$ cat config.mk
export PLATFORM = ihp-sg13g2
export DESIGN_NAME = contador_multicanal_flat
export DESIGN_NICKNAME = d
export VERILOG_FILES = /design/src/rtl/contador_pkg.sv /design/src/rtl/contador_multicanal_if.sv /design/src/rtl/contador_sat.sv /design/src/rtl/contador_multicanal.sv /design/src/flat_wrapper.sv
export SDC_FILE = /design/constraint.sdc
export NUM_CORES = 1
export LEC_CHECK = 0
export BUFFER_PORTS_ARGS = -buffer_cell sg13g2_buf_2
export CAP_MARGIN = 15
export CORE_MARGIN = 30
export CORE_UTILIZATION = 38
export CTS_CLUSTER_SIZE = 8
export DETAILED_ROUTE_END_ITERATION = 6
export HOLD_SLACK_MARGIN = 0.15
export SLEW_MARGIN = 40
export SYNTH_ARGS = -nofsm -noshare
export SYNTH_HDL_FRONTEND = slang
export SYNTH_HIERARCHICAL = 1
export SYNTH_SLANG_ARGS = --single-unit
$ cat constraint.sdc
create_clock -name clk -period 1.2 [get_ports clk]
set_input_delay 0.24 -clock clk [delete_from_list [all_inputs] [get_ports clk]]
set_output_delay 0.24 -clock clk [all_outputs]
set_load 0.01 [all_outputs]
$ cat src/rtl/contador_pkg.sv
// Shared types, default widths and the saturating-increment helper for the
// per-channel packet counter bank.
package contador_pkg;

    typedef enum logic {
        IDLE = 1'b0,
        ACK  = 1'b1
    } rd_state_e;

    localparam int unsigned N_CH_DEF   = 4;
    localparam int unsigned CNT_W_DEF  = 16;
    localparam int unsigned DATA_W_DEF = 12;

    // Increment v unless it already holds the all-ones value of a w-bit counter.
    function automatic logic [63:0] sat_inc(input logic [63:0] v, input int unsigned w);
        logic [63:0] top;
        top = (w >= 64) ? '1 : ((64'd1 << w) - 64'd1);
        return (v >= top) ? v : v + 64'd1;
    endfunction

endpackage

$ cat src/rtl/contador_multicanal_if.sv
// Read port of the counter bank: request/index in, acknowledge/count out.
interface contador_multicanal_if #(
    parameter int unsigned SEL_W = 2,
    parameter int unsigned CNT_W = 16
);
    logic             req;
    logic [SEL_W-1:0] idx;
    logic             ack;
    logic [CNT_W-1:0] cuenta;

    modport master (output req, output idx, input  ack, input  cuenta);
    modport slave  (input  req, input  idx, output ack, output cuenta);
endinterface

$ cat src/rtl/contador_sat.sv
// One saturating counter with synchronous clear, clear-on-read zeroing and a
// sticky flag that sets once the count reaches all-ones.
module contador_sat
    import contador_pkg::*;
#(
    parameter int unsigned W = CNT_W_DEF
) (
    input  logic         clk,
    input  logic         reset,
    input  logic         clr,
    input  logic         zero,
    input  logic         inc,
    output logic [W-1:0] q,
    output logic         sat
);

    logic [W-1:0] q_inc_c;

    assign q_inc_c = W'(sat_inc(64'(q), W));

    // zero restarts the count, keeping a same-edge increment as the first word
    always_ff @(posedge clk or negedge reset) begin
        if (!reset) begin
            q   <= '0;
            sat <= 1'b0;
        end else if (clr) begin
            q   <= '0;
            sat <= 1'b0;
        end else if (zero) begin
            q   <= W'(inc);
            sat <= 1'b0;
        end else if (inc) begin
            q <= q_inc_c;
            if (&q_inc_c) sat <= 1'b1;
        end
    end

endmodule

$ cat src/rtl/contador_multicanal.sv
// Per-channel saturating packet counter bank with a saturating grand total and
// a two-state request/acknowledge read port.
module contador_multicanal
    import contador_pkg::*;
#(
    parameter  int unsigned N_CH        = N_CH_DEF,
    parameter  int unsigned CNT_W       = CNT_W_DEF,
    parameter  int unsigned DATA_W      = DATA_W_DEF,
    parameter  int unsigned CLR_ON_READ = 0,
    localparam int unsigned SEL_W       = $clog2(N_CH)
) (
    input  logic                   clk,
    input  logic                   reset,
    input  logic                   valid_in,
    input  logic [DATA_W-1:0]      data_in,
    input  logic                   clr,
    contador_multicanal_if.slave   rd,
    output logic [CNT_W+SEL_W-1:0] cuenta_total,
    output logic [N_CH-1:0]        sat
);

    rd_state_e        state_q;
    rd_state_e        state_d;
    logic             start_c;
    logic [SEL_W-1:0] sel_c;
    logic [CNT_W-1:0] cnt [N_CH];
    logic             unused_data_c;
    logic             unused_tot_sat;

    assign sel_c         = data_in[SEL_W-1:0];
    assign unused_data_c = ^data_in;

    always_ff @(posedge clk or negedge reset) begin
        if (!reset) state_q <= IDLE;
        else        state_q <= state_d;
    end

    // A read starts from IDLE only, so back-to-back reads are two cycles apart.
    always_comb begin
        state_d = state_q;
        start_c = 1'b0;
        case (state_q)
            IDLE: begin
                if (rd.req) begin
                    state_d = ACK;
                    start_c = 1'b1;
                end
            end
            ACK: state_d = IDLE;
        endcase
    end

    // Snapshot uses the pre-edge count, so a same-edge increment is not seen.
    always_ff @(posedge clk or negedge reset) begin
        if (!reset) begin
            rd.ack    <= 1'b0;
            rd.cuenta <= '0;
        end else begin
            rd.ack <= start_c;
            if (start_c) rd.cuenta <= cnt[rd.idx];
        end
    end

    for (genvar c = 0; c < N_CH; c++) begin : g_ch
        logic inc_c;
        logic zero_c;

        assign inc_c  = valid_in && (sel_c == SEL_W'(c));
        assign zero_c = (CLR_ON_READ != 0) && start_c && (rd.idx == SEL_W'(c));

        contador_sat #(.W(CNT_W)) u_cnt (
            .clk   (clk),
            .reset (reset),
            .clr   (clr),
            .zero  (zero_c),
            .inc   (inc_c),
            .q     (cnt[c]),
            .sat   (sat[c])
        );
    end

    contador_sat #(.W(CNT_W + SEL_W)) u_total (
        .clk   (clk),
        .reset (reset),
        .clr   (clr),
        .zero  (1'b0),
        .inc   (valid_in),
        .q     (cuenta_total),
        .sat   (unused_tot_sat)
    );

endmodule

$ cat src/flat_wrapper.sv
// flat-port wrapper written by rule: the top's interface ports become plain ports
module contador_multicanal_flat import contador_pkg::*;
#(
    parameter  int unsigned N_CH        = N_CH_DEF,
    parameter  int unsigned CNT_W       = CNT_W_DEF,
    parameter  int unsigned DATA_W      = DATA_W_DEF,
    parameter  int unsigned CLR_ON_READ = 0,
    localparam int unsigned SEL_W       = $clog2(N_CH)
)
  (clk, reset, valid_in, data_in, clr, cuenta_total, sat, rd_req, rd_idx, rd_ack, rd_cuenta);
  contador_multicanal_if #(.SEL_W((2)), .CNT_W(CNT_W)) rd_i ();
  input  logic clk;
  input  logic reset;
  input  logic valid_in;
  input  logic [DATA_W-1:0] data_in;
  input  logic clr;
  output logic [CNT_W+SEL_W-1:0] cuenta_total;
  output logic [N_CH-1:0] sat;
  input wire logic [$bits(rd_i.req)-1:0] rd_req;
  input wire logic [$bits(rd_i.idx)-1:0] rd_idx;
  output wire logic [$bits(rd_i.ack)-1:0] rd_ack;
  output wire logic [$bits(rd_i.cuenta)-1:0] rd_cuenta;
  assign rd_i.req = rd_req;
  assign rd_i.idx = rd_idx;
  assign rd_ack = rd_i.ack;
  assign rd_cuenta = rd_i.cuenta;
  contador_multicanal #(.N_CH(N_CH), .CNT_W(CNT_W), .DATA_W(DATA_W), .CLR_ON_READ(CLR_ON_READ)) u_core (.clk(clk), .reset(reset), .valid_in(valid_in), .data_in(data_in), .clr(clr), .rd(rd_i), .cuenta_total(cuenta_total), .sat(sat));
endmodule
==> results of run 1 <==
==> final cells by class <==
class | count | area (um2)
Multi-Input combinational cell | 435 | 5220
Tie cell | 15 | 109
Clock buffer | 23 | 793
Clock inverter | 9 | 49.0
Inverter | 21 | 114
Sequential cell | 103 | 5070
Timing Repair Buffer | 280 | 2360
Fill cell | 1518 | 13100
==> state kept, by name (all words and copies together), names as in the netlist <==
signal	cells
u_core/g_ch.u_cnt/q	64
u_core/g_ch.u_cnt/sat	4
u_core/rd.ack	1
u_core/rd.cuenta	16
u_core/u_total/q	18
==> path summary, 6_finish.rpt <==
check	end	from
worst max-delay path	u_core/g_ch[0].u_cnt/q[3]$_DFFE_PN0P_	u_core/g_ch[0].u_cnt/q[2]$_DFFE_PN0P_
worst min-delay path	u_core/g_ch[0].u_cnt/q[0]$_DFFE_PN0P_	clr
worst max register to register	u_core/g_ch[0].u_cnt/q[3]$_DFFE_PN0P_	u_core/g_ch[0].u_cnt/q[2]$_DFFE_PN0P_
worst min register to register	u_core/g_ch[1].u_cnt/sat$_DFFE_PN0P_	u_core/g_ch[1].u_cnt/sat$_DFFE_PN0P_
max in group asynchronous	u_core/u_total/q[0]$_DFFE_PN0P_	reset
min in group asynchronous	u_core/g_ch[3].u_cnt/q[5]$_DFFE_PN0P_	reset
==> what timing repair did <==
item                                    CTS  global route
setup buffers                             8            38
gates resized for setup                   9            64
hold buffers                              0             0
pin swaps                                13            49
endpoints found under the setup margin   33            71
==> metrics by stage <==
| step | setup TNS (ps) | instance area (um2) | hold WS [ps] | worst slack (ps) |
|---|---|---|---|---|
| after floorplan | 0 | 10500 | 288 | 2.67 |
| after global placement | -3440 | 12200 | 285 | -125 |
| after detailed placement | -5250 | 12200 | 285 | -188 |
| after CTS | 0 | 13100 | 204 | 0.260 |
| after global routing | -2300 | 13700 | 229 | -95.2 |
| final | -99.8 | 13700 | 205 | -30.4 |
==> power by group through the flow <==
stage,Combinational [mW],Sequential (mW),Clock (mW)
floorplan,0.163,4.72,0
global placement,0.281,4.71,0
detailed placement,0.287,4.71,0
CTS,0.288,4.67,3.16
global route,0.311,4.66,3.30
finish,0.290,4.67,3.11
==> layout by cell type, fill, tap and decap left out, types with 14 or more instances in the layout <==
cell type / instances
nand4_1: 32
buf_1: 181
mux2_1: 19
buf_2: 89
or2_1: 17
nand3_1: 22
mux4_1: 16
a21oi_2: 19
nor3_2: 22
dfrbpq_1: 91
and3_1: 16
a21oi_1: 60
buf_16: 16
nor3_1: 17
and2_1: 14
tielo: 15
inv_1: 30
o21ai_1: 45
nor2_1: 41
==> per-layer routing <==
layer   GRT usage [%]  routed length [um]  up-vias
Metal1              -                   -     2866
Metal2           15.0               12400     2673
Metal4          0.162                1460        5
Metal3           10.2               10800      236
Metal5              0                  46        -
==> results.md, run 1 <==
- Max_cap viols: 0
- Initial DRC Count: 378
- Clk sinks: 103
- Die area: roughly 51000 um2
- Final Wtd Congestion: 0.528
- Leakage Power: between 800 and 900 nW
- Critical path, cell by cell: nand4_1, buf_1, nor4_2, buf_2, and4_1, buf_1, nor2_2, a21oi_1
- Crit path buf inv count: 3
- Minimum clock period: 1230 ps
- Max incr delay on CP: 200 ps
- Clock Latency Late Sink: 320 ps
- Clk pwr share: 38.5%
- Synthesis warning total: 9
- Routed vias/inst: 6.52
- Post-route insts no fill: 886
- Top Family by Delay on Critical Path: simple AND/OR/NAND/NOR gates
- Crit-path slowest cell: dfrbpq_2
- Sw Share: 14.8%
- Total number of vias: 5780
- Largest net degree at the start of global routing: 17
- Seq pwr share: 57.9%
- Final core utilization: 51.1%
- Hold WC Path Type: input pin to flop
- Final cycle utilization of the critical path: 103%
- IO Pins: 58
- WS Path Type: flop to flop
- CP Data Required Time: about 1400 ps
- Htree depth: 4
- PD cells: 588 nW/um2
- Final hold violations: 0
- Combinational share of power: 3.6%
- CTS tree: done
- Slew Viols, Final: 0
- Failing checks: max-fanout violations, negative setup slack
- DIE HEIGHT: roughly 230 um
- Initial DRT Pass Iterations: 4
- CTS root buf: buf_8
- Initial antenna violation count: 0
- Total power draw: 8.06 mW
- Final net count: 892
- WL final: 24700 um
- Post-Place Cells: 809
- Worst setup margin: -30.4 ps
- Peak supply drop: 9.81 mV
- Vias in the first global route: about 5600
- Fmax: 0.813 GHz
- Psw: 1.20 mW
- WP data arrival: 1400 ps
- Syn Area/Cell: 18.1 um2
- Slew margin rel.: 90.8%
- Number of port buffers: between 40 and 50
- Crit start category: flop
- Die width: 225 um
- Reg2Reg Setup Slack: -30 ps
- Clock skew: just under 30 ps
- Wire per inst: 27.9 um
- Area delta synth->final: 31.8%
- Post-synthesis cell area: 10400 um2
- Layout cell share with drive strength beyond 1: 22.7%
- Post-route DRC violation count: 0
- Status: finished with violations
- Most frequent CP cell: buf_1
- Worst-path clk slew: 30 ps
- Antenna Nets Post-Route: 0
- Crit end category: flop
- Stages on worst setup path: 8
- Worst-Margin Slew: 230 ps
- # diodes: 0
- GRT Resource Usage Total: 6.22%
- R2R depth: 8
- Initial Utilization: 38.8%
- Grt ovf: 0
- Tapcell Cnt: 0
- First-pass GRT wire length: between 30000 and 40000 um
- RSZ-0062 raised after global routing: yes
- Final setup viols: 6
- Pins over their fanout limit: 1
- Clk buf depth: 2
- Placeable Area: 26800 um2
- CTS buffer count: 17
- Worst-path maximum fanout: 4
- Cell-internal power: 6.87 mW
- Row count: 43
- Hold Path Depth: 2
- Post-DP HPWL: between 15000 and 20000 um
- Post-Synthesis Cells: roughly 580
Power figures use the tool's default switching activity.
==> run 2: changes to the inputs <==
--- a/config.mk
+++ b/config.mk
@@ -9,8 +9,10 @@
 export CAP_MARGIN = 15
 export CORE_MARGIN = 30
 export CORE_UTILIZATION = 38
+export CTS_BUF_LIST = sg13g2_buf_2
 export CTS_CLUSTER_SIZE = 8
 export DETAILED_ROUTE_END_ITERATION = 6
+export GPL_ROUTABILITY_DRIVEN = 0
 export HOLD_SLACK_MARGIN = 0.15
 export SLEW_MARGIN = 40
 export SYNTH_ARGS = -nofsm -noshare
==> results.md, run 2 (synthesis results as in run 1) <==
- Hold WC Path Type: input pin to flop
- Tapcell Cnt: 0
- Clk sinks: 103
- Post-DP HPWL: 18600 um
- GRT Resource Usage Total: 6.17%
- Pins over their fanout limit: 1
- RR Endpoint: u_core/g_ch[3].u_cnt/sat$_DFFE_PN0P_
- Critical path, cell by cell: nand4_1, buf_1, nor4_2, buf_2, and4_2, a21oi_1, o21ai_1
- IO Pins: 58
- Max incr delay on CP: 210 ps
- Hold Path Depth: 4
- DP Area: approximately 12000 um2
- Final setup viols: 9
- Initial DRT Pass Iterations: 5
- Die area: slightly above 50000 um2
- Worst-path maximum fanout: 3
- R2R depth: 7
- Max reg flops: 64
- Leakage Power: 912 nW
- Grt ovf: 0
- Worst setup margin: -48.2 ps
- Final cycle utilization of the critical path: 104%
- Wire per inst: 27.7 um
- Final hold violations: 0
- Number of port buffers: 47
- Final core utilization: 48.7%
- Layout cell share with drive strength beyond 1: 23.7%
- Top Family by Delay on Critical Path: simple AND/OR/NAND/NOR gates
- Post-route DRC violation count: 0
- Reg2Reg Setup Slack: -50 ps
- Clk pwr share: 19.1%
- Initial Utilization: 38.8%
- DIE HEIGHT: 225 um
- WP data arrival: 1490 ps
- Final net count: roughly 900
- Largest regs: u_core/g_ch.u_cnt/q (64), u_core/u_total/q (18), u_core/rd.cuenta (16)
- Routed length on Metal3: 10800 um
- Crit-path slowest cell: dfrbpq_1
- Crit path buf inv count: 2
- CTS tree: done
- Routed vias/inst: around 6.5
- Most frequent cells in the layout: 172 x buf_1, 110 x buf_2, 86 x dfrbpq_1
- Antenna Nets Post-Route: 0
- Psw: 0.927 mW
- Die width: 225 um
- CTS buffer count: 17
- Vias in the first global route: 5617
- WL Metal2: 12300 um
- Sw Share: between 15 and 20%
- Seq pwr share: 76.0%
- Finished Cell Area: roughly 13000 um2
- Largest net degree at the start of global routing: 17
- Commonest non-fill, non-tap cell in the layout: buf_1
- Slew margin rel.: ~91%
- Slew Viols, Final: 0
- WS Path Type: flop to flop
- Initial antenna violation count: 0
- Clk buf depth: 2
- Crit start category: flop
- First-pass GRT wire length: approximately 37000 um
- WL final: about 24000 um
- Row count: 43
- DR top layer: Metal5
- Total power draw: 6.05 mW
- # diodes: 0
- Fmax: 0.801 GHz
- Clock skew: around 22 ps
- Failing checks: max-fanout violations, negative setup slack
- Peak supply drop: about 7.7 mV
- Worst-Margin Slew: 224 ps
- Minimum clock period: between 1000 and 1500 ps
- Status: finished with violations
- CP Data Required Time: 1440 ps
- Cell-internal power: 5.12 mW
- Area delta synth->final: 25.6%
- Worst-path clk slew: 90 ps
- Total number of vias: 5697
- Initial DRC Count: about 310
- Routed wl Metal4: approximately 1200 um
- Max_cap viols: 0
- PD cells: 463 nW/um2
- Htree depth: 4
- Sum of negative setup slack: -220 ps
- Placeable Area: 26800 um2
- CTS root buf: buf_2
- Worst reg2reg startpoint: u_core/g_ch[3].u_cnt/q[10]$_DFFE_PN0P_
- Crit end category: flop
- Hold worst-path end: u_core/u_total/q[2]$_DFFE_PN0P_
- Hold Startpoint: valid_in
- RSZ-0062 raised after global routing: yes
- Clock Latency Late Sink: 380 ps
- Largest Register: u_core/g_ch.u_cnt/q
- Combinational share of power: 4.8%
==> run 2: cell types whose count changed in the layout (fill, tap and decap cells not counted), moves of 4 or more <==
cell	change
buf_1	-9
buf_16	-16
buf_2	+21
buf_8	-4
dfrbpq_1	-5
dfrbpq_2	+5
==> run 2: power by group through the flow <==
stage / sequential [mW] / clock (mW) / combinational [mW]
finish: 4.60 / 1.16 / 0.292
global route: 4.58 / 1.31 / 0.314
CTS: 4.59 / 1.20 / 0.290
detailed placement: 4.71 / 0 / 0.287
global placement: 4.71 / 0 / 0.281
floorplan: 4.72 / 0 / 0.163
==> run 2: final cells by class <==
type                            instances  area [um2]
Clock buffer                           23         209
Clock inverter                          9        49.0
Fill cell                            1593       13800
Inverter                               21         114
Multi-Input combinational cell        435        5210
Sequential cell                       103        5080
Tie cell                               15         109
Timing Repair Buffer                  275        2300
==> run 2: what timing repair did <==
action                                 CTS  global route
setup buffers                            7            31
gates cloned                             0             0
pin swaps                               16            41
gates resized for setup                 12            60
hold buffers                             1             1
endpoints found under the hold margin    1             1
setup endpoints to repair               40            71
==> run 2: worst register-to-register path, stage by stage, from the launching register on <==
cell,delay [ps]
dfrbpq_1,210
nand4_1,200
buf_1,130
nor4_2,100
buf_2,120
and4_2,210
a21oi_1,50
o21ai_1,90
==> run 2: per-layer routing <==
layer,GRT usage [%],vias up
Metal1,-,2845
Metal2,14.8,2631
Metal3,10.2,216
Metal4,0.162,5
Metal5,0,-
==> run 2: through the flow <==
| stage | setup WS, ps | instances | hold WS (ps) |
|---|---|---|---|
| floorplan | 2.67 | 589 | 288 |
| global placement | -125 | 809 | 285 |
| detailed placement | -188 | 809 | 285 |
| CTS | 0.957 | 849 | 172 |
| global route | -152 | 881 | 163 |
| finish | -48.2 | 881 | 211 |
==> run 2: worst max-delay path by stage <==
stage / startpoint / end / slack [ps] / cells after the start
CTS: u_core/g_ch[1].u_cnt/q[5]$_DFFE_PN0P_ / u_core/g_ch[1].u_cnt/q[11]$_DFFE_PN0P_ / 1 / 6
detailed placement: valid_in / u_core/g_ch[1].u_cnt/q[13]$_DFFE_PN0P_ / -190 / 8
floorplan: u_core/u_total/q[1]$_DFFE_PN0P_ / u_core/u_total/q[16]$_DFFE_PN0P_ / 3 / 5
global placement: valid_in / u_core/g_ch[1].u_cnt/q[13]$_DFFE_PN0P_ / -120 / 8
global route: u_core/g_ch[3].u_cnt/q[10]$_DFFE_PN0P_ / u_core/g_ch[3].u_cnt/sat$_DFFE_PN0P_ / -150 / 7
finish: u_core/g_ch[3].u_cnt/q[10]$_DFFE_PN0P_ / u_core/g_ch[3].u_cnt/sat$_DFFE_PN0P_ / -50 / 7
==> run 3: changes to the inputs <==
--- a/config.mk
+++ b/config.mk
@@ -13,6 +13,7 @@
 export CTS_CLUSTER_SIZE = 8
 export DETAILED_ROUTE_END_ITERATION = 6
 export GPL_ROUTABILITY_DRIVEN = 0
+export GPL_TIMING_DRIVEN = 0
 export HOLD_SLACK_MARGIN = 0.15
 export SLEW_MARGIN = 40
 export SYNTH_ARGS = -nofsm -noshare
==> results.md, run 3 (synthesis results as in run 1) <==
- Status: finished with violations
- Failing checks: max-fanout violations, negative setup slack
- RSZ-0062 raised after global routing: yes
- Fmax: approximately 0.74 GHz
- DIE HEIGHT: 225 um
- Initial antenna violation count: 0
- GRT Resource Usage Total: 6.33%
- Total power draw: 6.09 mW
- Clock Latency Late Sink: 380 ps
- Minimum clock period: 1350 ps
- Initial Utilization: approximately two fifths
- Most frequent cells in the layout: 137 x buf_1, 91 x buf_2, 53 x a21oi_1
- Antenna Nets Post-Route: 0
- Combinational share of power: under 10%
- WP data arrival: 1600 ps
- Clk buf depth: 2
- CTS root buf: buf_2
- Slew margin rel.: 85.0%
- Peak supply drop: 5.17 mV
- Routed vias/inst: 6.98
- Wire per inst: 30.6 um
- First-pass GRT wire length: 37500 um
- Commonest non-fill, non-tap cell in the layout: buf_1
- WS Path Type: flop to flop
- Worst-path clk slew: 80 ps
- Layout cell share with drive strength beyond 1: between 30% and 40%
- Crit start category: flop
- CP Data Required Time: 1450 ps
- Hold WC Path Type: input pin to flop
- Die width: 225 um
- Place WS: -627 ps
- Tapcell Cnt: 0
- # diodes: 0
- Largest Register: u_core/g_ch.u_cnt/q
- Die area: 50800 um2
- CTS tree: done
- Grt ovf: 0
- Final hold violations: 0
- Clk sinks: 103
- Leakage Power: 917 nW
- CTS buffer count: 17
- Cell-internal power: roughly 5 mW
- Max reg flops: 64
- Htree depth: 4
- Post-DP HPWL: 17100 um
- Total number of vias: 5923
- Placeable Area: 26800 um2
- Post-route DRC violation count: 0
- Clock skew: 17.7 ps
- Psw: between 0.9 and 1 mW
- Final core utilization: between 40 and 50%
- Largest net degree at the start of global routing: 17
- Vias in the first global route: ~5500
- IO Pins: slightly below 60
- Row count: 43
- Final setup viols: between 40 and 50
- Clk pwr share: 19.2%
- Pins over their fanout limit: 1
- Worst-Margin Slew: 376 ps
- Worst setup margin: -149 ps
- Seq pwr share: 75.6%
- Largest regs: u_core/g_ch.u_cnt/q (64), u_core/u_total/q (18), u_core/rd.cuenta (16)
- Slew Viols, Final: 0
- Final cycle utilization of the critical path: 112%
- Sw Share: 15.6%
- Worst-path maximum fanout: 2
- PD cells: approximately 460 nW/um2
- Max_cap viols: 0
- Number of port buffers: 45
- Initial DRC Count: 475
- Area delta synth->final: 28.4%
- WL final: 25900 um
- Crit end category: flop
- Filler cells: between 1000 and 1500
- Initial DRT Pass Iterations: 5
- Final net count: 854
-- run 3: area by class of cell --
cell class	count	area, um2	share of cell area (%)
Multi-Input combinational cell	435	5380	40.3
Sequential cell	103	5140	38.5
Timing Repair Buffer	227	2100	15.8
Buffer	15	252	1.89
Clock buffer	23	209	1.56
Inverter	21	116	0.869
Tie cell	15	109	0.815
Clock inverter	9	49.0	0.367
-- run 3: final timing paths --
| path | cells after the start | from | slack [ps] | end |
|---|---|---|---|---|
| worst max register to register | 8 | u_core/g_ch[3].u_cnt/q[2]$_DFFE_PN0P_ | -150 | u_core/g_ch[3].u_cnt/sat$_DFFE_PN0P_ |
| worst min-delay path | 4 | data_in[0] | 190 | u_core/g_ch[2].u_cnt/q[2]$_DFFE_PN0P_ |
| min in group asynchronous | 2 | reset | 230 | u_core/g_ch[2].u_cnt/sat$_DFFE_PN0P_ |
| max in group asynchronous | 5 | reset | 170 | u_core/rd.cuenta[1]$_DFFE_PN0P_ |
| worst max-delay path | 8 | u_core/g_ch[3].u_cnt/q[2]$_DFFE_PN0P_ | -150 | u_core/g_ch[3].u_cnt/sat$_DFFE_PN0P_ |
| worst min register to register | 2 | u_core/g_ch[1].u_cnt/sat$_DFFE_PN0P_ | 300 | u_core/g_ch[1].u_cnt/sat$_DFFE_PN0P_ |
-- run 3: power by group through the flow --
stage | logic [mW] | clock network (mW) | registers [mW]
after floorplan | 0.163 | 0 | 4.72
after global placement | 0.252 | 0 | 4.72
after detailed placement | 0.292 | 0 | 4.71
after CTS | 0.301 | 1.20 | 4.60
after global routing | 0.340 | 1.33 | 4.58
final | 0.317 | 1.17 | 4.60
-- run 3: repair_timing --
action / CTS / global route
pin swaps: 53 / 64
resized for setup: 75 / 94
cloned: 0 / 0
setup endpoints to repair: 85 / 78
hold buffers: 2 / 5
endpoints found under the hold margin: 5 / 10
setup buffers: 86 / 64
-- run 3: stage by stage --
step           setup TNS (ps)  instance area (um2)  std cells  hold WS [ps]
2_1_floorplan               0                10500        589           288
3_3_place_gp           -72940                10900        634           282
3_5_place_dp           -37100                11200        674           279
4_1_cts                  -600                12400        784           156
5_1_grt                 -7150                13400        848           148
6_report                -2850                13400        848           189
-- run 3: critical path, stage by stage, from the launching register on --
cell and delay [ps]:
dfrbpq_2 220, nand4_1 190, buf_1 130, nor4_2 150, buf_2 120, buf_1 90
xor2_1 150, a21oi_2 90, o21ai_1 90
-- run 3: routing by layer --
layer / vias up / part of all wire [%] / GRT usage [%] / wire length (um)
Metal2: 2759 / 48 / 15.3 / 12400
Metal1: 2772 / - / - / -
Metal5: - / 0.29 / 0 / 74
Metal4: 10 / 8.6 / 0.367 / 2240
Metal3: 382 / 43 / 10.2 / 11300
